==> src/rtl/dcache_write_pkg.sv <==
// Shared types and defaults for the data-array write queue.
//   wr_req_t  : full write request (way_en, addr, wmask, data, src) at default widths
//   wr_ctrl_t : width-independent control fields carried alongside the data
package dcache_write_pkg;

  localparam int unsigned DefDepth    = 4;
  localparam int unsigned DefAddrW    = 12;
  localparam int unsigned DefDataW    = 64;
  localparam int unsigned DefMaxStall = 15;

  typedef struct packed {
    logic                way_en;
    logic [DefAddrW-1:0] addr;
    logic                wmask;
    logic [DefDataW-1:0] data;
    logic                src;
  } wr_req_t;

  // Control fields stored with each entry; address and data are kept separately
  // so their widths can follow the top-level parameters.
  typedef struct packed {
    logic way_en;
    logic wmask;
    logic src;
  } wr_ctrl_t;

endpackage

==> src/rtl/write_fifo_core.sv <==
// Pointer FIFO with per-entry valid bits.
//   clk_i/rst_ni           : clock, async active-low reset (pointers, count, valids)
//   push_i/push_addr_i/... : enqueue request; ignored when full
//   pop_i                  : dequeue head; ignored when empty
//   head_addr_o/payload_o  : head entry (don't-care when empty)
//   count_o/full_o/empty_o : occupancy
//   entry_valid_o/addr_o   : whole entry array, for address-hazard compares
module write_fifo_core #(
  parameter int unsigned Depth    = 4,
  parameter int unsigned AddrW    = 12,
  parameter int unsigned PayloadW = 67,
  localparam int unsigned PtrW    = $clog2(Depth),
  localparam int unsigned CntW    = PtrW + 1
) (
  input  logic                         clk_i,
  input  logic                         rst_ni,
  input  logic                         push_i,
  input  logic [AddrW-1:0]             push_addr_i,
  input  logic [PayloadW-1:0]          push_payload_i,
  input  logic                         pop_i,
  output logic [AddrW-1:0]             head_addr_o,
  output logic [PayloadW-1:0]          head_payload_o,
  output logic [CntW-1:0]              count_o,
  output logic                         full_o,
  output logic                         empty_o,
  output logic [Depth-1:0]             entry_valid_o,
  output logic [Depth-1:0][AddrW-1:0]  entry_addr_o
);

  localparam logic [CntW-1:0] FullCnt = CntW'(Depth);

  logic [PtrW-1:0]                wptr_q, wptr_d;
  logic [PtrW-1:0]                rptr_q, rptr_d;
  logic [CntW-1:0]                count_q, count_d;
  logic [Depth-1:0]               valid_q, valid_d;
  logic [Depth-1:0][AddrW-1:0]    addr_mem_q;
  logic [Depth-1:0][PayloadW-1:0] payload_mem_q;
  logic                           push_eff, pop_eff;

  assign full_o   = (count_q == FullCnt);
  assign empty_o  = (count_q == '0);
  assign push_eff = push_i & ~full_o;
  assign pop_eff  = pop_i & ~empty_o;

  always_comb begin
    wptr_d  = wptr_q;
    rptr_d  = rptr_q;
    count_d = count_q;
    valid_d = valid_q;
    // Pop is applied first; push and pop never target the same slot because a
    // push needs a free slot and a pop needs an occupied one.
    if (pop_eff) begin
      valid_d[rptr_q] = 1'b0;
      rptr_d          = rptr_q + 1'b1;
    end
    if (push_eff) begin
      valid_d[wptr_q] = 1'b1;
      wptr_d          = wptr_q + 1'b1;
    end
    case ({push_eff, pop_eff})
      2'b10:   count_d = count_q + 1'b1;
      2'b01:   count_d = count_q - 1'b1;
      default: count_d = count_q;
    endcase
  end

  always_ff @(posedge clk_i or negedge rst_ni) begin
    if (!rst_ni) begin
      wptr_q  <= '0;
      rptr_q  <= '0;
      count_q <= '0;
      valid_q <= '0;
    end else begin
      wptr_q  <= wptr_d;
      rptr_q  <= rptr_d;
      count_q <= count_d;
      valid_q <= valid_d;
    end
  end

  // Entry storage is deliberately not reset; valid bits qualify it.
  always_ff @(posedge clk_i) begin
    if (push_eff) begin
      addr_mem_q[wptr_q]    <= push_addr_i;
      payload_mem_q[wptr_q] <= push_payload_i;
    end
  end

  assign head_addr_o    = addr_mem_q[rptr_q];
  assign head_payload_o = payload_mem_q[rptr_q];
  assign count_o        = count_q;
  assign entry_valid_o  = valid_q;
  assign entry_addr_o   = addr_mem_q;

endmodule

==> src/rtl/data_write_queue.sv <==
// Data-array write queue: buffers arbitrated write requests and drains them to
// the SRAM write port whenever the read path is not using the array.
//   clock/reset        : sole clock, async active-low reset
//   io_enq_*           : request from the write arbiter (valid/ready handshake)
//   io_sram_block      : read path owns the array this cycle
//   io_sram_*          : SRAM write port driven from the FIFO head
//   io_sram_forced     : write issued despite io_sram_block (starvation guard)
//   io_ack_0/1         : one-cycle completion pulse per source, cycle after commit
//   io_rd_addr/rd_hit  : read-after-write hazard probe against pending entries
//   io_count           : registered occupancy
module data_write_queue
  import dcache_write_pkg::*;
#(
  parameter int unsigned DEPTH     = DefDepth,
  parameter int unsigned ADDR_W    = DefAddrW,
  parameter int unsigned DATA_W    = DefDataW,
  parameter int unsigned MAX_STALL = DefMaxStall,
  localparam int unsigned CntW     = $clog2(DEPTH) + 1
) (
  input  logic              clock,
  input  logic              reset,
  output logic              io_enq_ready,
  input  logic              io_enq_valid,
  input  logic              io_enq_bits_way_en,
  input  logic [ADDR_W-1:0] io_enq_bits_addr,
  input  logic              io_enq_bits_wmask,
  input  logic [DATA_W-1:0] io_enq_bits_data,
  input  logic              io_enq_src,
  input  logic              io_sram_block,
  output logic              io_sram_wen,
  output logic              io_sram_way_en,
  output logic [ADDR_W-1:0] io_sram_addr,
  output logic              io_sram_wmask,
  output logic [DATA_W-1:0] io_sram_data,
  output logic              io_sram_forced,
  output logic              io_ack_0,
  output logic              io_ack_1,
  input  logic [ADDR_W-1:0] io_rd_addr,
  output logic              io_rd_hit,
  output logic [CntW-1:0]   io_count
);

  localparam int unsigned     PayloadW = $bits(wr_ctrl_t) + DATA_W;
  localparam int unsigned     StallW   = $clog2(MAX_STALL + 1);
  localparam logic [StallW-1:0] StallMax = StallW'(MAX_STALL);

  wr_ctrl_t                     push_ctrl, head_ctrl;
  logic [PayloadW-1:0]          head_payload;
  logic                         fifo_full, fifo_empty, push;
  logic [DEPTH-1:0]             entry_valid;
  logic [DEPTH-1:0][ADDR_W-1:0] entry_addr;
  logic [StallW-1:0]            stall_q, stall_d;
  logic                         ack0_q, ack0_d, ack1_q, ack1_d;

  assign push_ctrl = '{way_en: io_enq_bits_way_en, wmask: io_enq_bits_wmask, src: io_enq_src};

  // Ready depends only on registered occupancy, so a full queue never accepts
  // even when the head is being written in the same cycle.
  assign io_enq_ready = ~fifo_full;
  assign push         = io_enq_valid & io_enq_ready;

  write_fifo_core #(
    .Depth   (DEPTH),
    .AddrW   (ADDR_W),
    .PayloadW(PayloadW)
  ) u_fifo (
    .clk_i         (clock),
    .rst_ni        (reset),
    .push_i        (push),
    .push_addr_i   (io_enq_bits_addr),
    .push_payload_i({push_ctrl, io_enq_bits_data}),
    .pop_i         (io_sram_wen),
    .head_addr_o   (io_sram_addr),
    .head_payload_o(head_payload),
    .count_o       (io_count),
    .full_o        (fifo_full),
    .empty_o       (fifo_empty),
    .entry_valid_o (entry_valid),
    .entry_addr_o  (entry_addr)
  );

  assign {head_ctrl, io_sram_data} = head_payload;
  assign io_sram_way_en = head_ctrl.way_en;
  assign io_sram_wmask  = head_ctrl.wmask;

  // A saturated stall counter overrides the read path's claim on the array.
  assign io_sram_wen    = ~fifo_empty & (~io_sram_block | (stall_q == StallMax));
  assign io_sram_forced = io_sram_wen & io_sram_block;

  always_comb begin
    stall_d = stall_q;
    if (fifo_empty || io_sram_wen) begin
      stall_d = '0;
    end else if (io_sram_block && (stall_q != StallMax)) begin
      stall_d = stall_q + 1'b1;
    end
  end

  assign ack0_d = io_sram_wen & ~head_ctrl.src;
  assign ack1_d = io_sram_wen & head_ctrl.src;

  always_ff @(posedge clock or negedge reset) begin
    if (!reset) begin
      stall_q <= '0;
      ack0_q  <= 1'b0;
      ack1_q  <= 1'b0;
    end else begin
      stall_q <= stall_d;
      ack0_q  <= ack0_d;
      ack1_q  <= ack1_d;
    end
  end

  assign io_ack_0 = ack0_q;
  assign io_ack_1 = ack1_q;

  // The head is still valid during its write cycle, so it keeps reporting a hit.
  always_comb begin
    io_rd_hit = 1'b0;
    for (int unsigned i = 0; i < DEPTH; i++) begin
      io_rd_hit = io_rd_hit | (entry_valid[i] & (entry_addr[i] == io_rd_addr));
    end
  end

endmodule

==> config.mk <==
export PLATFORM = asap7
export DESIGN_NAME = data_write_queue
export DESIGN_NICKNAME = d
export VERILOG_FILES = /design/src/rtl/dcache_write_pkg.sv /design/src/rtl/write_fifo_core.sv /design/src/rtl/data_write_queue.sv
export SDC_FILE = /design/constraint.sdc
export NUM_CORES = 1
export LEC_CHECK = 0
export ABC_AREA = 1
export BUFFER_PORTS_ARGS = -buffer_cell BUFx3_ASAP7_75t_R
export CAP_MARGIN = 15
export CORE_MARGIN = 1.5
export CORE_UTILIZATION = 45
export CORNER = BC
export DETAILED_ROUTE_END_ITERATION = 12
export HOLD_SLACK_MARGIN = 5.0
export PLACE_DENSITY = 0.65
export SLEW_MARGIN = 20
export SYNTH_ARGS = -nofsm -noshare
export SYNTH_HDL_FRONTEND = slang
export SYNTH_HIERARCHICAL = 1
export SYNTH_MINIMUM_KEEP_SIZE = 0
export SYNTH_SLANG_ARGS = --single-unit
==> constraint.sdc <==
# times in ps, capacitances in fF
create_clock -name clock -period 260 [get_ports clock]
set_input_delay 52 -clock clock [delete_from_list [all_inputs] [get_ports clock]]
set_output_delay 52 -clock clock [all_outputs]
set_load 10 [all_outputs]
==> flow_results.xml, run 1 <==
<?xml version="1.0" encoding="UTF-8"?>
<metrics>
  <group name="run_status">
    <metric name="run_status" unit="">finished, violations left</metric>
    <metric name="failing_checks" unit="">setup timing</metric>
  </group>
  <group name="synth">
    <metric name="synth_seq_cells" unit="">333</metric>
    <metric name="synth_area_leaders" unit="">DFFHQNx1_ASAP7_75t_R, NOR2x1_ASAP7_75t_R, AO21x1_ASAP7_75t_R</metric>
    <metric name="mappedNetlistArea" unit="um2">228.7</metric>
    <metric name="synth_area_leader_cell" unit="">DFFHQNx1_ASAP7_75t_R</metric>
    <metric name="synthesized_area_per_cell" unit="um2">0.1214</metric>
    <metric name="dominantRegCellSynth" unit="">DFFHQNx1_ASAP7_75t_R</metric>
    <metric name="ys_top_cells_by_count" unit="">NOR2x1_ASAP7_75t_R, AO21x1_ASAP7_75t_R, INVx1_ASAP7_75t_R</metric>
    <metric name="synth_sequential_area_ratio" unit="%">43.12</metric>
    <metric name="synth.yosys.warnings" unit="">33</metric>
    <metric name="yosys.cell_count.top_type" unit="">NOR2x1_ASAP7_75t_R</metric>
    <metric name="synthesis.instances" unit="">1883</metric>
    <metric name="async_reset_ff_share" unit="%">5.105</metric>
    <metric name="post-synth-top-area-fraction" unit="%">40.30</metric>
    <metric name="synth_cell_types" unit="">34</metric>
  </group>
  <group name="detailed_routing">
    <metric name="detail_route.vias_per_cell" unit="">6.644</metric>
    <metric name="wl_m4" unit="um">401</metric>
    <metric name="initialDrtViolationCount" unit="">217</metric>
    <metric name="route.vias.total" unit="">16120</metric>
    <metric name="first_pass_iters" unit="">3</metric>
    <metric name="route.final.wire_length" unit="mm">5.170</metric>
    <metric name="drt-m2-wl" unit="mm">2.186</metric>
    <metric name="detail_route.drc_violations" unit="">0</metric>
    <metric name="post_drt_antenna_nets" unit="">0</metric>
    <metric name="top_signal_layer_used" unit="">M5</metric>
    <metric name="route.m3.wl" unit="mm">2.447</metric>
    <metric name="post_drt_wl_per_cell" unit="um">2.131</metric>
  </group>
  <group name="sta">
    <metric name="final.hold.worst_slack" unit="ps">8.515</metric>
    <metric name="setup_ws_post_layout" unit="ps">-45.81</metric>
    <metric name="min_period" unit="ps">305.8</metric>
    <metric name="clock-skew-final" unit="ps">5.602</metric>
    <metric name="setup_failing_eps_final" unit="">80</metric>
    <metric name="setup_total_negative_slack" unit="ps">-3246</metric>
    <metric name="final_min_period_over_clock_period" unit="%">117.6</metric>
    <metric name="total_count_of_max_transition_violations_in_the_final_report" unit="">0</metric>
    <metric name="maxSlewHeadroom" unit="%">78.24</metric>
    <metric name="clock.fmax" unit="MHz">3270</metric>
    <metric name="timing_worst_slew_pin_value" unit="ps">69.64</metric>
    <metric name="grt_setup_unrepaired" unit="">yes</metric>
    <metric name="report.final.hold_viol_count" unit="">0</metric>
  </group>
  <group name="finish">
    <metric name="antenna_cells_inserted" unit="">0</metric>
    <metric name="drive_gt1_share" unit="%">26.06</metric>
    <metric name="syn_to_final_growth" unit="%">23.42</metric>
    <metric name="nFillCells" unit="">2568</metric>
    <metric name="multiInputGateArea" unit="um2">107.0</metric>
    <metric name="final_instance_area" unit="um2">282.2</metric>
    <metric name="final_nets" unit="">2343</metric>
    <metric name="sequential_cell_area" unit="um2">98.59</metric>
    <metric name="fin_util" unit="%">55.92</metric>
    <metric name="final_cell_count_no_fill" unit="">2426</metric>
  </group>
  <group name="placement">
    <metric name="place.detailed.instances" unit="">2205</metric>
    <metric name="numPortBuffers" unit="">181</metric>
    <metric name="post-dp-hpwl" unit="mm">3.360</metric>
    <metric name="placement.cell_area" unit="um2">249.2</metric>
    <metric name="globalplace.congestion" unit="">0.5485</metric>
  </group>
  <group name="cts">
    <metric name="clock-root-buffer" unit="">BUFx8_ASAP7_75t_R</metric>
    <metric name="cts.sink_count" unit="">333</metric>
    <metric name="tritoncts_clock_tree" unit="">done</metric>
    <metric name="cts.clk_slew.worst_paths" unit="ps">16</metric>
    <metric name="numCtsBuffers" unit="">19</metric>
    <metric name="clk-insertion-delay-late" unit="ps">68</metric>
    <metric name="ctsLongestPathBuffers" unit="">3</metric>
    <metric name="h_tree_level_count" unit="">1</metric>
  </group>
  <group name="die">
    <metric name="core_area" unit="um2">504.6</metric>
    <metric name="chipHeight" unit="um">25.54</metric>
    <metric name="die_area" unit="um2">652.3</metric>
    <metric name="floorplan.die.width" unit="um">25.54</metric>
    <metric name="rows" unit="">83</metric>
    <metric name="ioPinCount" unit="">182</metric>
    <metric name="initial_core_util" unit="%">45.31</metric>
  </group>
  <group name="worst_setup_path">
    <metric name="arrival" unit="ps">254</metric>
    <metric name="cp_slowest_stage_delay" unit="ps">44</metric>
    <metric name="cp_num_buf_inv" unit="">5</metric>
    <metric name="kind_of_end_point_of_the_critical_path" unit="">primary output</metric>
    <metric name="timing.critical_path.slowest_stage_cell" unit="">DFFASRHQNx1_ASAP7_75t_R</metric>
    <metric name="worstPathMaxFanout" unit="">10</metric>
    <metric name="cpMostUsedCell" unit="">BUFx3_ASAP7_75t_R</metric>
    <metric name="cp_cell_sequence" unit="">BUFx3 &gt; BUFx3 &gt; NOR2x2 &gt; INVx4 &gt; BUFx12f &gt; NOR2x1 &gt; AO221x1 &gt; BUFx6f</metric>
    <metric name="critPathRequiredTime" unit="ps">208</metric>
    <metric name="critPathTopFamily" unit="">buffers and inverters</metric>
    <metric name="worst_setup_path_start_kind" unit="">register</metric>
    <metric name="path_class" unit="">reg -&gt; out</metric>
  </group>
  <group name="pwr">
    <metric name="share_comb_of_total_power" unit="%">58.7</metric>
    <metric name="internal-power" unit="mW">8.116</metric>
    <metric name="pwr-share-clk" unit="%">10.7</metric>
    <metric name="switchingPower" unit="mW">5.837</metric>
    <metric name="seqPwrFrac" unit="%">30.6</metric>
    <metric name="switching_share" unit="%">41.83</metric>
    <metric name="total_leakage_power" unit="nW">168.4</metric>
    <metric name="pwr_density_cell" unit="nW/um2">49440</metric>
    <metric name="vdd_drop_max" unit="mV">16.40</metric>
  </group>
  <group name="global_route">
    <metric name="grt_max_degree" unit="">29</metric>
    <metric name="gr-total-overflow" unit="">0</metric>
    <metric name="first_pass_grt_wire_length" unit="mm">7.904</metric>
    <metric name="grt_pass1_vias" unit="">15040</metric>
    <metric name="grt_use_total" unit="%">9.341</metric>
  </group>
  <group name="job">
    <metric name="max_cap_violations" unit="">0</metric>
  </group>
  <group name="worst_hold_path">
    <metric name="holdCritPathClass" unit="">in -&gt; reg</metric>
  </group>
</metrics>
==> path summary, 6_finish.rpt <==
path | startpoint | endpoint | slack (ps) | cells past startpoint
worst max-delay path | u_fifo/rptr_q[0] | io_sram_data[54] | -46 | 8
worst min-delay path | io_enq_bits_wmask | u_fifo/payload_mem_q[132] | 9 | 3
worst max register to register | u_fifo/count_o[0] | u_fifo/payload_mem_q[38] | 5 | 12
worst min register to register | u_fifo/payload_mem_q[194] | u_fifo/payload_mem_q[194] | 45 | 2
max in group asynchronous | reset | u_fifo/rptr_q[0] | 229 | 3
min in group asynchronous | reset | stall_q[3] | 11 | 3
==> layout make-up <==
type / instances / area share (%)
Multi-Input combinational cell: 1086 / 37.90
Sequential cell: 333 / 34.93
Inverter: 356 / 5.724
Tie cell: 17 / 0.2635
Timing Repair Buffer: 435 / 16.66
Tap cell: 166 / 1.715
Clock buffer: 28 / 2.516
Clock inverter: 5 / 0.2842
==> tightest hold or removal path, stage by stage <==
cell                delay [ps]
BUFx2_ASAP7_75t_R           11
BUFx3_ASAP7_75t_R           13
AO21x1_ASAP7_75t_R          15
==> flip-flops by register name (all words and copies together), names as in the netlist <==
signal and flops:
u_fifo/rptr_q 2, u_fifo/wptr_q 2, stall_q 4, io_ack_0 1, u_fifo/entry_valid_o 4, io_ack_1 1, u_fifo/count_o 3, u_fifo/entry_addr_o 48
u_fifo/payload_mem_q 268
==> what timing repair did <==
item | CTS | global route
endpoints found under the hold margin | 175 | 12
hold buffers | 119 | 9
endpoints found under the setup margin | 81 | 140
resized for setup | 227 | 56
setup buffers | 31 | 15
pin swaps | 27 | 19
gates cloned | 11 | 4
==> layer usage <==
layer	up-vias	GRT usage, %
M1	6605	-
M2	8681	22.79
M3	706	18.91
M4	126	2.007
M5	0	1.697
M6	0	0
M7	-	0
==> through the flow <==
step | setup WS [ps] | total power, mW
2_1_floorplan | 4.558 | 9.907
3_3_place_gp | 9.776 | 11.24
5_1_grt | -56.93 | 14.37
4_1_cts | -43.18 | 13.76
6_report | -45.81 | 13.95
3_5_place_dp | 4.293 | 11.28
==> logic make-up after synthesis <==
| group | count (synthesis) | share of synthesized area, % |
|---|---|---|
| buf+inv | 462 | 10.74 |
| simple gates | 507 | 20.00 |
| compound gates | 559 | 24.69 |
| xor+xnor | 20 | 1.409 |
| other cells | 2 | 0.03826 |
| flops | 333 | 43.12 |
==> power by group through the flow <==
stage / registers (mW) / logic, mW / clock network (mW)
finish: 4.27 / 8.18 / 1.50
detailed placement: 4.34 / 6.94 / 0
global placement: 4.33 / 6.91 / 0
CTS: 4.27 / 7.98 / 1.51
floorplan: 4.29 / 5.62 / 0
global route: 4.31 / 8.50 / 1.56
==> placed cells by master (no fill, tap or decap), types with 4 or more instances in the layout <==
cell / count
DFFHQNx1_ASAP7_75t_R: 316
BUFx6f_ASAP7_75t_R: 126
INVx3_ASAP7_75t_R: 6
DFFASRHQNx1_ASAP7_75t_R: 17
AND2x2_ASAP7_75t_R: 7
AO22x1_ASAP7_75t_R: 23
OAI22x1_ASAP7_75t_R: 10
NAND2x2_ASAP7_75t_R: 4
AOI21x1_ASAP7_75t_R: 42
NAND2x1_ASAP7_75t_R: 34
INVx2_ASAP7_75t_R: 18
NAND3x1_ASAP7_75t_R: 4
BUFx3_ASAP7_75t_R: 162
TIEHIx1_ASAP7_75t_R: 17
BUFx12f_ASAP7_75t_R: 15
AO221x1_ASAP7_75t_R: 27
XNOR2x2_ASAP7_75t_R: 5
BUFx16f_ASAP7_75t_R: 18
AO21x1_ASAP7_75t_R: 370
NOR2x1_ASAP7_75t_R: 414
OAI21x1_ASAP7_75t_R: 47
INVx1_ASAP7_75t_R: 330
XOR2x2_ASAP7_75t_R: 14
AND3x1_ASAP7_75t_R: 8
AO22x2_ASAP7_75t_R: 29
BUFx2_ASAP7_75t_R: 133
AOI22x1_ASAP7_75t_R: 7
NOR2x2_ASAP7_75t_R: 29
Power figures use the tool's default switching activity.
==> run 2, diff against run 1 <==
Settings changed: CTS_BUF_LIST set to BUFx4_ASAP7_75t_R BUFx8_ASAP7_75t_R.
==> run 2 against run 1 <==
  * The run still ends with setup timing unresolved
  * Sequential power is essentially flat
  * Count of clock-buffer cells in the layout grew 34
  * Wire length shrank 1.1%
  * First-iteration DRC count grew 30%
  * Flip-flop and latch count is the same
  * Clock skew shrank 0.89 ps
  * Combinational power is essentially flat
  * Largest cell class unchanged
  * Highest routed layer unchanged
==> flow_results.xml, run 2 (synthesis gave the netlist of run 1 again) <==
<?xml version="1.0" encoding="UTF-8"?>
<metrics>
  <group name="run_status">
    <metric name="run_status" unit="">finished, violations left</metric>
    <metric name="failing_checks" unit="">setup timing</metric>
  </group>
  <group name="finish">
    <metric name="top_library_cells_by_usage_in_the_layout_fill_and_taps_aside" unit="">NOR2x1_ASAP7_75t_R, AO21x1_ASAP7_75t_R, INVx1_ASAP7_75t_R</metric>
    <metric name="drive_gt1_share" unit="%">25.92</metric>
    <metric name="nFillCells" unit="">2573</metric>
    <metric name="syn_to_final_growth" unit="%">22.92</metric>
    <metric name="layout_commonest_cell" unit="">NOR2x1_ASAP7_75t_R</metric>
    <metric name="number_of_flip_flops_in_the_largest_register" unit="">268</metric>
    <metric name="final_nets" unit="">2316</metric>
    <metric name="final_instance_area" unit="um2">281.1</metric>
    <metric name="max_flop_register" unit="">u_fifo/payload_mem_q</metric>
    <metric name="final_cell_count_no_fill" unit="">2411</metric>
    <metric name="antenna_cells_inserted" unit="">0</metric>
  </group>
  <group name="cts">
    <metric name="clock-root-buffer" unit="">BUFx8_ASAP7_75t_R</metric>
    <metric name="cts.sink_count" unit="">333</metric>
    <metric name="numCtsBuffers" unit="">41</metric>
    <metric name="tritoncts_clock_tree" unit="">done</metric>
    <metric name="cts.clk_slew.worst_paths" unit="ps">12</metric>
    <metric name="clk-insertion-delay-late" unit="ps">64</metric>
    <metric name="h_tree_level_count" unit="">2</metric>
    <metric name="ctsLongestPathBuffers" unit="">3</metric>
  </group>
  <group name="worst_setup_path">
    <metric name="timing.critical_path.slowest_stage_cell" unit="">DFFASRHQNx1_ASAP7_75t_R</metric>
    <metric name="cpMostUsedCell" unit="">BUFx6f_ASAP7_75t_R</metric>
    <metric name="cp_num_buf_inv" unit="">5</metric>
    <metric name="worstPathMaxFanout" unit="">8</metric>
    <metric name="critPathTopFamily" unit="">buffers and inverters</metric>
    <metric name="cp_cell_sequence" unit="">BUFx3 &gt; BUFx6f &gt; BUFx24 &gt; BUFx12f &gt; NOR2x2 &gt; AO21x1 &gt; AO221x1 &gt; BUFx6f</metric>
    <metric name="cp_slowest_stage_delay" unit="ps">44</metric>
    <metric name="critPathRequiredTime" unit="ps">208</metric>
    <metric name="kind_of_end_point_of_the_critical_path" unit="">primary output</metric>
    <metric name="worst_setup_path_start_kind" unit="">register</metric>
    <metric name="path_class" unit="">reg -&gt; out</metric>
    <metric name="arrival" unit="ps">250</metric>
  </group>
  <group name="sta">
    <metric name="grt_setup_unrepaired" unit="">yes</metric>
    <metric name="clock.fmax" unit="MHz">3316</metric>
    <metric name="setup_failing_eps_final" unit="">79</metric>
    <metric name="setup_ws_post_layout" unit="ps">-41.56</metric>
    <metric name="min_period" unit="ps">301.6</metric>
    <metric name="timing_worst_slew_pin_value" unit="ps">69.81</metric>
    <metric name="setup_total_negative_slack" unit="ps">-2740</metric>
    <metric name="clock-skew-final" unit="ps">4.709</metric>
    <metric name="maxSlewHeadroom" unit="%">78.19</metric>
    <metric name="report.final.hold_viol_count" unit="">0</metric>
    <metric name="final_min_period_over_clock_period" unit="%">116.0</metric>
    <metric name="total_count_of_max_transition_violations_in_the_final_report" unit="">0</metric>
  </group>
  <group name="detailed_routing">
    <metric name="post_drt_antenna_nets" unit="">0</metric>
    <metric name="first_pass_iters" unit="">4</metric>
    <metric name="wl_m4" unit="um">416</metric>
    <metric name="route.m3.wl" unit="mm">2.377</metric>
    <metric name="post_drt_wl_per_cell" unit="um">2.122</metric>
    <metric name="initialDrtViolationCount" unit="">283</metric>
    <metric name="detail_route.vias_per_cell" unit="">6.615</metric>
    <metric name="route.final.wire_length" unit="mm">5.115</metric>
    <metric name="route.vias.total" unit="">15950</metric>
    <metric name="drt-m2-wl" unit="mm">2.170</metric>
    <metric name="detail_route.drc_violations" unit="">0</metric>
  </group>
  <group name="pwr">
    <metric name="total_leakage_power" unit="nW">167.7</metric>
    <metric name="pwr_density_cell" unit="nW/um2">50260</metric>
    <metric name="post-layout-total-power" unit="mW">14.13</metric>
    <metric name="vdd_drop_max" unit="mV">16.57</metric>
  </group>
  <group name="die">
    <metric name="ioPinCount" unit="">182</metric>
    <metric name="rows" unit="">83</metric>
    <metric name="chipHeight" unit="um">25.54</metric>
    <metric name="initial_core_util" unit="%">45.31</metric>
    <metric name="floorplan.die.width" unit="um">25.54</metric>
    <metric name="die_area" unit="um2">652.3</metric>
    <metric name="core_area" unit="um2">504.6</metric>
  </group>
  <group name="global_route">
    <metric name="first_pass_grt_wire_length" unit="mm">7.850</metric>
    <metric name="gr-total-overflow" unit="">0</metric>
    <metric name="grt_max_degree" unit="">29</metric>
    <metric name="grt_pass1_vias" unit="">14980</metric>
    <metric name="grt_use_total" unit="%">9.327</metric>
  </group>
  <group name="placement">
    <metric name="pre_cts_ws" unit="ps">4.293</metric>
    <metric name="place.detailed.instances" unit="">2205</metric>
    <metric name="numPortBuffers" unit="">181</metric>
    <metric name="placement.cell_area" unit="um2">249.2</metric>
    <metric name="globalplace.congestion" unit="">0.5485</metric>
    <metric name="post-dp-hpwl" unit="mm">3.360</metric>
  </group>
  <group name="worst_hold_path">
    <metric name="holdCritPathClass" unit="">in -&gt; reg</metric>
  </group>
  <group name="job">
    <metric name="max_cap_violations" unit="">0</metric>
  </group>
</metrics>
-- run 2: cell types whose count changed in the layout (fill, tap and decap cells not counted), sizes merged --
cell,previous run,this run
CKINVDC,1,0
BUF,463,448
INV,360,361
-- run 2: worst paths after layout --
kind,end,cells past startpoint,slack (ps),start
setup / recovery,io_sram_data[1],8,-42,u_fifo/rptr_q[0]
hold / removal,u_fifo/payload_mem_q[245],3,13,io_enq_bits_data[44]
setup reg to reg,u_fifo/payload_mem_q[43],12,7,u_fifo/count_o[0]
hold reg to reg,u_fifo/payload_mem_q[198],2,45,u_fifo/payload_mem_q[198]
max in group asynchronous,u_fifo/rptr_q[0],3,227,reset
min in group asynchronous,stall_q[0],3,17,reset
-- run 2: metal layers --
layer / part of all wire, % / GRT usage, %
M2: 42 / 22.36
M3: 46 / 18.61
M4: 8.1 / 2.423
M5: 3.0 / 2.069
M6: 0 / 0
M7: 0 / 0
-- run 2: area by class of cell --
type | count | area, um2 | share of cell area, %
Timing Repair Buffer | 386 | 43.30 | 15.41
Clock buffer | 62 | 9.973 | 3.548
Inverter | 356 | 16.18 | 5.758
Multi-Input combinational cell | 1086 | 107.1 | 38.11
Clock inverter | 5 | 0.3208 | 0.1141
Tie cell | 17 | 0.7436 | 0.2646
Tap cell | 166 | 4.841 | 1.722
Sequential cell | 333 | 98.59 | 35.08
-- run 2: tightest hold or removal path: cells and delay by family --
kind | cells | cell delay (ps)
buffers and inverters | 2 | 23
AO/OA/AOI/OAI | 1 | 14
-- run 2: through the flow --
| step | util (%) | hold slack, ps |
|---|---|---|
| finish | 55.70 | 13.49 |
| global route | 55.70 | 8.908 |
| CTS | 55.06 | 8.692 |
| detailed placement | 49.38 | 44.02 |
| global placement | 49.38 | 44.06 |
| floorplan | - | 35.10 |
-- run 2: repair_timing --
action / in CTS / in global routing
hold endpoints to repair: 175 / 0
setup buffers: 32 / 14
hold buffers: 81 / 0
pin swaps: 25 / 22
cloned: 11 / 2
setup endpoints to repair: 81 / 140
gates resized for setup: 236 / 52
-- run 2: report_power, final --
part | internal [mW] | switching (mW)
Clock | 0.979 | 0.695
Combinational | 3.62 | 4.56
Sequential | 3.72 | 0.562
Total | 8.31 | 5.81
==> run 3, diff against run 2 <==
Settings changed: ABC_AREA 1 to unset, CORE_UTILIZATION 45 to 60, PLACE_DENSITY 0.65 to 0.83.
==> run 3 against run 2 <==
  * Register-to-register slack better by 5 ps
  * Sequential share of layout area down 0.60 points
  * Non-clock buffer count is 100 higher
  * Worst hold slack got worse by 0.16 ps
  * Critical path depth down 1
  * Synthesized area shrank 0.68%
  * Final cell count fell by 0.58%
  * The flow still finishes with violations (setup timing)
  * Critical endpoint is now io_rd_hit
  * Synthesized cell count down 3.1%
  * Utilization grew 21 points
  * Combinational power increased by 13%
  * Die area decreased by 23%
==> flow_results.xml, run 3 <==
<?xml version="1.0" encoding="UTF-8"?>
<metrics>
  <group name="synth">
    <metric name="synthAdderAreaFrac" unit="%">0</metric>
    <metric name="synth_sequential_area_ratio" unit="%">43.41</metric>
    <metric name="mappedNetlistArea" unit="um2">227.1</metric>
    <metric name="yosys.cell_count.top_type" unit="">AO21x1_ASAP7_75t_R</metric>
    <metric name="synthesis.instances" unit="">1825</metric>
    <metric name="synth.yosys.warnings" unit="">33</metric>
    <metric name="ys_top_cells_by_count" unit="">AO21x1_ASAP7_75t_R, DFFHQNx1_ASAP7_75t_R, INVx1_ASAP7_75t_R</metric>
    <metric name="synth_cell_types" unit="">36</metric>
    <metric name="largest_family_of_logic_cells_by_synthesized_area" unit="">compound AO/OA/AOI/OAI gates</metric>
    <metric name="synth_area_leaders" unit="">DFFHQNx1_ASAP7_75t_R, AO21x1_ASAP7_75t_R, NOR2x1_ASAP7_75t_R</metric>
    <metric name="synth-compound-area-share" unit="%">24.18</metric>
    <metric name="post-synth-top-area-fraction" unit="%">40.57</metric>
    <metric name="async_reset_ff_share" unit="%">5.105</metric>
    <metric name="synth_seq_cells" unit="">333</metric>
    <metric name="synth-simple-area-share" unit="%">20.31</metric>
    <metric name="synth_area_leader_cell" unit="">DFFHQNx1_ASAP7_75t_R</metric>
    <metric name="synthesized_area_per_cell" unit="um2">0.1244</metric>
    <metric name="dominantRegCellSynth" unit="">DFFHQNx1_ASAP7_75t_R</metric>
    <metric name="yosys.area_share.xor_xnor" unit="%">3.255</metric>
  </group>
  <group name="detailed_routing">
    <metric name="route.final.wire_length" unit="mm">5.742</metric>
    <metric name="detail_route.vias_per_cell" unit="">7.489</metric>
    <metric name="post_drt_antenna_nets" unit="">0</metric>
    <metric name="post_drt_wl_per_cell" unit="um">2.395</metric>
    <metric name="detail_route.drc_violations" unit="">0</metric>
    <metric name="route.vias.total" unit="">17950</metric>
    <metric name="initialDrtViolationCount" unit="">434</metric>
    <metric name="first_pass_iters" unit="">4</metric>
  </group>
  <group name="cts">
    <metric name="clk-insertion-delay-late" unit="ps">73</metric>
    <metric name="cts.clk_slew.worst_paths" unit="ps">13</metric>
    <metric name="cts.sink_count" unit="">333</metric>
    <metric name="ctsLongestPathBuffers" unit="">3</metric>
    <metric name="h_tree_level_count" unit="">2</metric>
    <metric name="clock-root-buffer" unit="">BUFx4_ASAP7_75t_R</metric>
    <metric name="tritoncts_clock_tree" unit="">done</metric>
    <metric name="numCtsBuffers" unit="">39</metric>
  </group>
  <group name="job">
    <metric name="max_cap_violations" unit="">0</metric>
  </group>
  <group name="sta">
    <metric name="report.final.hold_viol_count" unit="">0</metric>
    <metric name="clock-skew-final" unit="ps">4.270</metric>
    <metric name="final_min_period_over_clock_period" unit="%">120.5</metric>
    <metric name="grt_setup_unrepaired" unit="">yes</metric>
    <metric name="total_count_of_max_transition_violations_in_the_final_report" unit="">0</metric>
    <metric name="setup_ws_post_layout" unit="ps">-53.21</metric>
    <metric name="min_period" unit="ps">313.2</metric>
    <metric name="setup_failing_eps_final" unit="">81</metric>
    <metric name="clock.fmax" unit="MHz">3193</metric>
    <metric name="timing_worst_slew_pin_value" unit="ps">79.81</metric>
    <metric name="maxSlewHeadroom" unit="%">75.06</metric>
  </group>
  <group name="pwr">
    <metric name="total_leakage_power" unit="nW">185.0</metric>
    <metric name="pwr_density_cell" unit="nW/um2">52830</metric>
    <metric name="vdd_drop_max" unit="mV">16.47</metric>
  </group>
  <group name="die">
    <metric name="chipHeight" unit="um">22.46</metric>
    <metric name="floorplan.die.width" unit="um">22.46</metric>
    <metric name="die_area" unit="um2">504.2</metric>
    <metric name="initial_core_util" unit="%">60.94</metric>
    <metric name="ioPinCount" unit="">182</metric>
    <metric name="core_area" unit="um2">372.7</metric>
    <metric name="rows" unit="">71</metric>
  </group>
  <group name="run_status">
    <metric name="run_status" unit="">finished, violations left</metric>
    <metric name="failing_checks" unit="">setup timing</metric>
  </group>
  <group name="finish">
    <metric name="nFillCells" unit="">1621</metric>
    <metric name="max_flop_register" unit="">u_fifo/payload_mem_q</metric>
    <metric name="antenna_cells_inserted" unit="">0</metric>
    <metric name="drive_gt1_share" unit="%">40.04</metric>
    <metric name="syn_to_final_growth" unit="%">25.89</metric>
    <metric name="fin_util" unit="%">76.72</metric>
    <metric name="number_of_flip_flops_in_the_largest_register" unit="">268</metric>
    <metric name="top_library_cells_by_usage_in_the_layout_fill_and_taps_aside" unit="">AO21x1_ASAP7_75t_R, DFFHQNx1_ASAP7_75t_R, INVx1_ASAP7_75t_R</metric>
    <metric name="layout_commonest_cell" unit="">AO21x1_ASAP7_75t_R</metric>
    <metric name="final_nets" unit="">2328</metric>
  </group>
  <group name="placement">
    <metric name="post-dp-hpwl" unit="mm">3.181</metric>
    <metric name="numPortBuffers" unit="">181</metric>
    <metric name="pre_cts_ws" unit="ps">1.473</metric>
    <metric name="globalplace.congestion" unit="">0.5645</metric>
  </group>
  <group name="worst_setup_path">
    <metric name="arrival" unit="ps">261</metric>
    <metric name="timing.reg2reg.setup_slack" unit="ps">12</metric>
    <metric name="critical_path.reg2reg.startpoint" unit="">u_fifo/count_o[2]</metric>
    <metric name="kind_of_end_point_of_the_critical_path" unit="">primary output</metric>
    <metric name="worstPathMaxFanout" unit="">2</metric>
    <metric name="critPathRequiredTime" unit="ps">208</metric>
    <metric name="worst_setup_path_start_kind" unit="">register</metric>
    <metric name="reg2reg_depth" unit="">10</metric>
    <metric name="path_class" unit="">reg -&gt; out</metric>
    <metric name="timing.rr.end" unit="">u_fifo/payload_mem_q[18]</metric>
  </group>
  <group name="global_route">
    <metric name="gr-total-overflow" unit="">0</metric>
    <metric name="grt_use_total" unit="%">13.03</metric>
    <metric name="grt_max_degree" unit="">81</metric>
    <metric name="grt_pass1_vias" unit="">16670</metric>
    <metric name="first_pass_grt_wire_length" unit="mm">8.617</metric>
  </group>
  <group name="worst_hold_path">
    <metric name="hold_path.startpoint" unit="">io_enq_bits_addr[6]</metric>
    <metric name="holdCritPathClass" unit="">in -&gt; reg</metric>
    <metric name="hold-path-endpoint" unit="">u_fifo/entry_addr_o[18]</metric>
    <metric name="hold_depth" unit="">4</metric>
  </group>
</metrics>
run 3: cell count changes after synthesis, sizes merged, moves of 36 or more:
cell   delta
AND3     +76
AO21     +40
AOI21    -40
XNOR2    +36
NOR2    -282
AO22     -52
OA211    +84
OAI21    -45
INV     -148
NAND2   +115
AND2     +87
OA21     +72
run 3: logic make-up after synthesis:
family / Yosys count
other cells: 2
compound gates: 579
flops: 333
xor+xnor: 46
simple gates: 523
buf+inv: 342
run 3: worst max-delay path by stage:
stage	start	to	slack [ps]	cells past startpoint
finish	u_fifo/entry_addr_o[9]	io_rd_hit	-53	7
CTS	u_fifo/entry_addr_o[5]	io_rd_hit	-56	7
detailed placement	io_rd_addr[8]	io_rd_hit	1	7
global route	u_fifo/entry_addr_o[9]	io_rd_hit	-64	7
global placement	io_rd_addr[8]	io_rd_hit	3	7
floorplan	u_fifo/count_o[0]	u_fifo/payload_mem_q[57]	0.7	10
run 3: timing repair:
action | in CTS | in global routing
endpoints found under the hold margin | 335 | 8
pin swaps | 21 | 32
hold buffers | 160 | 5
gates resized for setup | 286 | 74
cloned | 34 | 7
endpoints found under the setup margin | 81 | 81
setup buffers | 30 | 17
run 3: per-layer routing:
metal,wire length (um),vias up,track usage (%),share of wire (%)
M7,0,-,0,0
M6,0,0,0,0
M5,172,0,2.658,3.0
M4,691,190,3.421,12
M3,2853,1489,27.81,50
M2,2024,9520,29.25,35
M1,-,6751,-,-
run 3: final cells by class:
| type | count | area (um2) | share of cell area (%) |
|---|---|---|---|
| clock inverters | 3 | 0.1895 | 0.06629 |
| flip-flops and latches | 333 | 98.59 | 34.48 |
| tie cells | 17 | 0.7436 | 0.2601 |
| repair buffers | 486 | 53.87 | 18.84 |
| clock buffers | 60 | 9.113 | 3.187 |
| inverters | 208 | 9.244 | 3.233 |
| multi-input cells | 1148 | 110.0 | 38.48 |
| well taps | 142 | 4.141 | 1.448 |
run 3: through the flow:
stage	std cells	cell area (um2)	TNS (ps)	total power, mW	hold slack [ps]
2_1_floorplan	1840	227.8	0	10.63	35.10
3_3_place_gp	2096	244.9	0	11.87	38.95
3_5_place_dp	2096	244.9	0	11.94	38.62
4_1_cts	2383	282.2	-3592	14.82	5.130
5_1_grt	2397	285.9	-4093	15.46	6.990
6_report	2397	285.9	-3231	15.11	13.33
run 3: worst max-delay path, cell delays in order, from the launching register on:
cell                  delay [ps]
DFFHQNx1_ASAP7_75t_R          38
INVx1_ASAP7_75t_R             13
XNOR2x2_ASAP7_75t_R           22
AND4x1_ASAP7_75t_R            22
AND4x1_ASAP7_75t_R            21
AND5x1_ASAP7_75t_R            28
AO221x2_ASAP7_75t_R           27
BUFx6f_ASAP7_75t_R            17
run 3: power by group:
part	internal (mW)	leakage (nW)	switching, mW
Sequential	3.71	51.3	0.604
Combinational	4.48	126	4.74
Clock	0.884	7.80	0.688
Total	9.08	185	6.03
